[config.mk]
export PLATFORM = ihp-sg13g2
export DESIGN_NAME = uart_tx_front
export DESIGN_NICKNAME = d
export VERILOG_FILES = /design/src/rtl/uart_tx_front.sv
export SDC_FILE = /design/constraint.sdc
export NUM_CORES = 1
export LEC_CHECK = 0
export BUFFER_PORTS_ARGS = -buffer_cell sg13g2_buf_1
export CELL_PAD_IN_SITES_DETAIL_PLACEMENT = 2
export CELL_PAD_IN_SITES_GLOBAL_PLACEMENT = 2
export CORE_ASPECT_RATIO = 2
export CORE_MARGIN = 20
export CORE_UTILIZATION = 35
export CTS_BUF_LIST = sg13g2_buf_8
export DETAILED_ROUTE_END_ITERATION = 6
export PLACE_DENSITY_LB_ADDON = 0.1
export SLEW_MARGIN = 15
export SYNTH_ARGS = -nofsm -noshare
export SYNTH_HDL_FRONTEND = slang
export SYNTH_SLANG_ARGS = --single-unit
[constraint.sdc]
create_clock -name clk -period 1.67 [get_ports clk]
set_input_delay 0.167 -clock clk [delete_from_list [all_inputs] [get_ports clk]]
set_output_delay 0.167 -clock clk [all_outputs]
set_load 0.02 [all_outputs]
[src/rtl/uart_tx_front.sv]
// uart_tx_front: 8N1/8N2 UART transmitter with valid/ready byte input.
// Every output is a flop; the bit timer reloads to N-1 at each state change.
module uart_tx_front #(
    parameter int p_baud_rate = 115200,
    parameter int p_clk_freq  = 1000000,
    parameter int p_stop_bits = 1
) (
    input  logic       clk,
    input  logic       rst_n,
    output logic       uart_tx,
    input  logic [7:0] data_tx,
    input  logic       tx_valid,
    output logic       tx_ready
);
    localparam logic [11:0] div   = 12'(p_clk_freq / p_baud_rate - 1);
    localparam logic [3:0]  IDLE  = 4'd0;
    localparam logic [3:0]  START = 4'd1;
    localparam logic [3:0]  BIT6  = 4'd8;
    localparam logic [3:0]  STOP1 = 4'd10;
    localparam logic [3:0]  STOP2 = 4'd11;
    localparam logic [3:0]  last  = (p_stop_bits == 2) ? STOP2 : STOP1;

    logic [3:0]  state;
    logic [11:0] cnt;
    logic [7:0]  shreg;

    // BIT0..BIT7 are encoded consecutively so the FSM simply counts up
    always_ff @(posedge clk or negedge rst_n) begin
        if (!rst_n) begin
            state    <= IDLE;
            cnt      <= '0;
            shreg    <= '0;
            uart_tx  <= 1'b1;
            tx_ready <= 1'b1;
        end else if (state == IDLE) begin
            uart_tx  <= 1'b1;
            tx_ready <= 1'b1;
            if (tx_valid && tx_ready) begin
                shreg    <= data_tx;
                state    <= START;
                uart_tx  <= 1'b0;
                tx_ready <= 1'b0;
                cnt      <= div;
            end
        end else if (state > last) begin
            state    <= IDLE;
            cnt      <= '0;
            uart_tx  <= 1'b1;
            tx_ready <= 1'b1;
        end else if (cnt != '0) begin
            cnt <= cnt - 12'd1;
        end else begin
            state    <= (state == last) ? IDLE : state + 4'd1;
            cnt      <= (state == last) ? 12'd0 : div;
            uart_tx  <= (state >= START && state <= BIT6) ? shreg[0] : 1'b1;
            shreg    <= shreg >> 1;
            tx_ready <= (state == last);
        end
    end
endmodule

==> results.md, run 1 <==
* Maxcap violations at 0
* Data arrival, critical path at 1400 ps
* Vias in the first global route at 1395
* Overall Global Routing Usage at 0.0508
* Sequential fraction of the synthesis area at 0.457
* Skew final at approximately 1.9 ps
* Reg area at 0.00127 sq mm
* Tap Count at 0
* Fmax at 727 MHz
* HP Class: in -> reg
* Global-route wire length before repair at approximately 9500 um
* Most common cell after layout, fill and taps aside: buf_1
* Num CTS Buffers at 5
* Ys flop type: dfrbpq_1
* Fin crit share at 0.824
* Int Pwr at 0.00104 W
* Worst-Skew Late Latency at 140 ps
* Residual DRC at 0
* Slew HR at 0.895
* Final number of setup-violating endpoints at 0
* Std-Cell Rows at 32
* Distinct cells, synth at 30
* Initial DRC Count at 37
* Highest-count cells in the layout ignoring fill and taps: buf_1 (28), dfrbpq_1 (26), o21ai_1 (18), inv_1 (14)
* Syn_area_per_cell at 17.1 sq um
* Die area at 0.0171 sq mm
* Power Dens Cells at 410 mW/mm^2
* Cell count after synthesis at 163
* Nets at 199
* I/O pin total at 13
* Worst-margin pin slew at 264 ps
* CTS resizes at 0
* Clock transition at path regs at 30 ps
* Final wirelength at 5800 um
* Synth warn at 1
* Comb pwr share at 0.022
* Synth area leader: dfrbpq_1
* Total power at 0.00121 W
* Final Hold Fails at 0
* Largest net degree at the start of global routing at 9
* Chip width at 103 um
* Switching power at approximately 0.00018 W
* Area Overhead vs Synth at 6.19%
* CTS tree: done
* Vias per inst at 6.85
* Core Footprint at 0.00761 sq mm
* CP Data Required Time at 1700 ps
* Status: complete, no violations
* Remaining global-route overflow at 0
* Dpl hpwl at between 4000 and 5000 um
* CTS max path bufs at 2
* Root buffer cell: buf_8
* Reg power frac at 0.661
* Fill cell count at 530
* Max-fanout violation count at 0
* Port bufs at 12
* Mapped Nets at 174
* Final antenna-violating net count at 0
* Yosys top cell area share at 0.457
* Switching share of power at 0.145
* Wire length per cell at 30.8 um
* CTS Hold Bufs at 0
* Slew Limit Fails at 0
* H-tree Lvls at 2
* Drt pass-1 iters at 4
* ANT cells at 0
* Minimum clock period at between 1000 and 1500 ps
* Final hold slack at 212 ps
* Multi-input gate area at approximately 0.0013 sq mm
* Post-CTS Setup Bufs at 0
* Top cells by area, synth: dfrbpq_1 (46%), mux2_1 (7.8%), o21ai_1 (5.9%)
* Initial antenna violation count at 0
* Maximum vdd drop at 3.74 mV
* Largest fanout on the critical path at 7
* CP Capture Type: flip-flop
* RD Place Congestion at 0.479
* Detailed-route via count at 1288
* Fin Setup TNS at 0 ps
* Sink Count at 26
* Starting Density at 0.366
* Critical path class: reg -> reg
* Clock power frac at 0.317
* Mapped Area at 0.00279 sq mm
* Pleak at 296 nW
* RSZ-0062 raised after global routing: no
* Die H at roughly 170 um
* Startpoint Class: flip-flop
* Share of layout cells above drive strength 1 at 0.0798
* Yosys reg bits at 26
==> cell type report <==
| cell class | count | area share |
|---|---|---|
| clock buffer | 5 | 0.0399 |
| clock inverter | 2 | 0.00368 |
| inverter | 12 | 0.0221 |
| multi-input combinational | 115 | 0.435 |
| sequential | 26 | 0.431 |
| timing repair buffer | 28 | 0.0687 |
==> routing by layer <==
layer	wire length, um	vias to the layer above	GRT usage	share of wire
Metal5	0	-	0	0
Metal4	43	0	0	0.0074
Metal3	2130	12	0.0616	0.37
Metal2	3620	618	0.154	0.63
Metal1	-	658	-	-
==> power groups by stage <==
stage	Combinational, W	Clock [W]	Sequential, W
after floorplan	0.00000914	0	0.000809
after global placement	0.0000254	0	0.000809
after detailed placement	0.0000264	0	0.000809
after CTS	0.0000269	0.000393	0.000802
after global routing	0.0000290	0.000418	0.000802
final	0.0000262	0.000385	0.000802
==> state kept, by name, summed over array words and instances, names as in the netlist <==
name	count
cnt	12
shreg	8
state	4
tx_ready	1
uart_tx	1
==> worst paths after layout <==
| check | from | end | slack, ps | cells after the start |
|---|---|---|---|---|
| worst max-delay path | cnt[9] | state[3] | 290 | 6 |
| worst min-delay path | data_tx[7] | shreg[7] | 210 | 3 |
| worst max register to register | cnt[9] | state[3] | 290 | 6 |
| worst min register to register | cnt[11] | cnt[11] | 310 | 2 |
| max in group asynchronous | rst_n | shreg[7] | 1010 | 2 |
| min in group asynchronous | rst_n | state[2] | 350 | 1 |
==> critical path: stages, from the launching register on <==
cell      delay, ps
dfrbpq_1        210
nor4_1          240
nand3_1         160
buf_1           160
buf_1           160
nor4_1          200
a21o_1          120
==> per-stage QoR <==
step | instance area, sq um | util | setup slack (ps) | instances
final | 2960 | 0.389 | 294 | 188
after global routing | 2960 | 0.389 | 133 | 188
after CTS | 2960 | 0.389 | 285 | 188
after detailed placement | 2830 | 0.372 | 305 | 181
after global placement | 2830 | 0.372 | 329 | 181
after floorplan | 2790 | - | 443 | 163
==> cells by family after synthesis <==
family                 Yosys count  share of synthesized area
and+or+nand+nor                 62                      0.225
AOI/OAI and AO/OA               37                      0.130
DFF                             26                      0.457
buffers and inverters           22                     0.0808
muxes                           16                      0.107
==> cells in the mapped netlist (3+ instances only) <==
| cell | instances |
|---|---|
| buf_4 | 3 |
| a221oi_1 | 3 |
| mux2_1 | 12 |
| or4_1 | 3 |
| inv_1 | 12 |
| o21ai_1 | 18 |
| nor4_1 | 4 |
| nand3_1 | 4 |
| nand2b_1 | 3 |
| a21oi_1 | 12 |
| nand3b_1 | 3 |
| nand2_1 | 12 |
| mux2_2 | 4 |
| nor2_1 | 9 |
| nor3_1 | 6 |
| dfrbpq_1 | 26 |
| buf_1 | 3 |
| nor4_2 | 3 |
| buf_8 | 4 |
| nand4_1 | 6 |
Power figures use the tool's default switching activity.
==> run 2: changes to the inputs <==
--- a/config.mk
+++ b/config.mk
@@ -5,10 +5,10 @@
 export SDC_FILE = /design/constraint.sdc
 export NUM_CORES = 1
 export LEC_CHECK = 0
+export ABC_AREA = 1
 export BUFFER_PORTS_ARGS = -buffer_cell sg13g2_buf_1
 export CELL_PAD_IN_SITES_DETAIL_PLACEMENT = 2
 export CELL_PAD_IN_SITES_GLOBAL_PLACEMENT = 2
-export CORE_ASPECT_RATIO = 2
 export CORE_MARGIN = 20
 export CORE_UTILIZATION = 35
 export CTS_BUF_LIST = sg13g2_buf_8
==> constraint.sdc (replaced) <==
create_clock -name clk -period 1.2 [get_ports clk]
set_input_delay 0.12 -clock clk [delete_from_list [all_inputs] [get_ports clk]]
set_output_delay 0.12 -clock clk [all_outputs]
set_load 0.02 [all_outputs]
==> results.md, run 2 <==
* Cell count after synthesis at 181
* Die H at 126 um
* Initial antenna violation count at 0
* Drt pass-1 iters at 4
* Startpoint Class: flip-flop
* Largest net degree at the start of global routing at 9
* Vias in the first global route at 1380
* Most common cell after layout, fill and taps aside: nand2_1
* Yosys top cell area share at 0.497
* Max-fanout violation count at 0
* Final antenna-violating net count at 0
* Skew final at 1.13 ps
* Share of layout cells above drive strength 1 at 0.185
* Dpl hpwl at 4030 um
* Final hold slack at ~150 ps
* Highest-count cells in the layout ignoring fill and taps: nand2_1 (39), buf_1 (35), inv_1 (24), o21ai_1 (21), dfrbpq_1 (20)
* Critical path's slowest cell: dfrbpq_1
* Vias per inst at 5.61
* Clock transition at path regs at 30 ps
* Residual DRC at 0
* Die area at between 0.015 and 0.02 sq mm
* Area Overhead vs Synth at 18.8%
* Fmax at 867 MHz
* I/O pin total at 13
* ANT cells at 0
* Syn_area_per_cell at 14.2 sq um
* CP cell instances: nor2_1 > nand2_1 > nor2_2 > nand3_1 > nand2_2 > buf_2 > nand2_2 > buf_8 > o21ai_1
* Top cells by area, synth: dfrbpq_1 (50%), nand2_1 (11%), o21ai_1 (7.4%)
* Maxcap violations at 0
* CP peak stage delay at 190 ps
* Largest Register: cnt
* CTS max path bufs at 2
* Mapped Nets at 192
* Initial DRC Count at 40
* Final Hold Fails at 0
* Sink Count at 26
* Slew HR at 0.897
* Final number of setup-violating endpoints at 0
* CP Capture Type: flip-flop
* Fin crit share at 0.962
* Mapped Area at 0.00256 sq mm
* CTS tree: done
* RSZ-0062 raised after global routing: yes
* Detailed-route via count at between 1000 and 1500
* Data arrival, critical path at 1170 ps
* Power Dens Cells at ~1300 mW/mm^2
* Remaining global-route overflow at 0
* Commonest cells post-synth: nand2_1 (40), dfrbpq_1 (26), inv_1 (25)
* Yosys reg bits at 26
* Largest register FFs at 12
* Root buffer cell: buf_8
* Count leader, synth: nand2_1
* Largest fanout on the critical path at 8
* Core Footprint at 0.00674 sq mm
* Fin area at between 0.003 and 0.004 sq mm
* Worst-Skew Late Latency at 150 ps
* Port bufs at 12
* Global-route wire length before repair at 8390 um
* Minimum clock period at ~1200 ps
* Maximum vdd drop at 7.34 mV
* Final wirelength at 5470 um
* Std-Cell Rows at 21
* H-tree Lvls at 2
* Worst-margin pin slew at 259 ps
* Starting Density at 0.380
* Num CTS Buffers at 5
* Chip width at 126 um
* Status: complete, no violations
* Registers with the most flip-flops: cnt: 12 flops, shreg: 8 flops, state: 4 flops
* Tap Count at 0
* CP most frequent cell: nand2_2
* DP Area at 0.00276 sq mm
* CP Data Required Time at 1220 ps
* Ys flop type: dfrbpq_1
* Sequential fraction of the synthesis area at 0.497
* Nets at 238
* Critical path class: reg -> reg
* Distinct cells, synth at 20
* Synth area leader: dfrbpq_1
* RD Place Congestion at approximately 0.48
* Wire length per cell at approximately 24 um
* Overall Global Routing Usage at 0.0483
* HP Class: in -> reg
* Synth warn at 1
* Pleak at 240 nW
* Slew Limit Fails at 0
[run 2: cell types whose count changed after synthesis, moves of 4 or more]
cell,previous run,this run
nand2_1,12,40
inv_1,12,25
mux2_1,12,0
nor2_2,0,7
nand2b_1,3,8
mux2_2,4,0
nor2_1,9,13
nor4_1,4,0
[run 2: layout make-up]
class | count | area, sq um
Fill cell | 468 | 3700
Sequential cell | 26 | 1280
Multi-Input combinational cell | 125 | 1110
Timing Repair Buffer | 42 | 367
Inverter | 27 | 156
Clock buffer | 5 | 118
Clock inverter | 2 | 10.9
[run 2: logic make-up (layout without fill, tap and decap cells)]
group                  Yosys count  in the layout  share of synthesized area
AOI/OAI and AO/OA               32             32                      0.117
and+or+nand+nor                 93             93                      0.306
DFF                             26             26                      0.497
buffers and inverters           30             76                     0.0800
[run 2: worst paths after layout]
kind,startpoint,to,slack (ps),depth (start not counted)
max,cnt[4],shreg[5],50,9
min,data_tx[7],shreg[7],150,3
max reg2reg,cnt[4],shreg[5],50,9
min reg2reg,cnt[11],cnt[11],270,2
max in group asynchronous,rst_n,cnt[7],590,2
min in group asynchronous,rst_n,state[3],290,1
[run 2: per-layer routing]
metal | track usage | routed length [um] | up-vias
Metal4 | 0 | 60 | 0
Metal3 | 0.0753 | 2250 | 10
Metal5 | 0 | 0 | -
Metal1 | - | - | 693
Metal2 | 0.124 | 3170 | 571
[run 2: worst max-delay path: cells and delay by family, from the launching register on]
family | cells | cell delay, ps
simple gates | 6 | 570
buf+inv | 2 | 190
compound gates | 1 | 80
flops | 1 | 190
[run 2: stage by stage]
step	power, W	utilization	setup slack [ps]	std cells	TNS, ps
after floorplan	0.00286	-	163	181	0
after global placement	0.00321	0.409	73.8	208	0
after detailed placement	0.00329	0.409	12.4	208	0
after CTS	0.00390	0.434	0.497	219	0
after global routing	0.00431	0.451	-63.3	227	-624
final	0.00404	0.451	46.2	227	0
[run 2: repair_timing]
item | in CTS | in global routing
hold buffers | 0 | 0
pin swaps | 5 | 20
cloned | 0 | 0
setup endpoints to repair | 9 | 21
setup buffers | 4 | 8
resized for setup | 2 | 17
[run 2: power breakdown]
| group | switching (W) | internal [W] |
|---|---|---|
| sequential | 0.000159 | 0.00173 |
| combinational | 0.000920 | 0.000682 |
| clock | 0.000233 | 0.000313 |
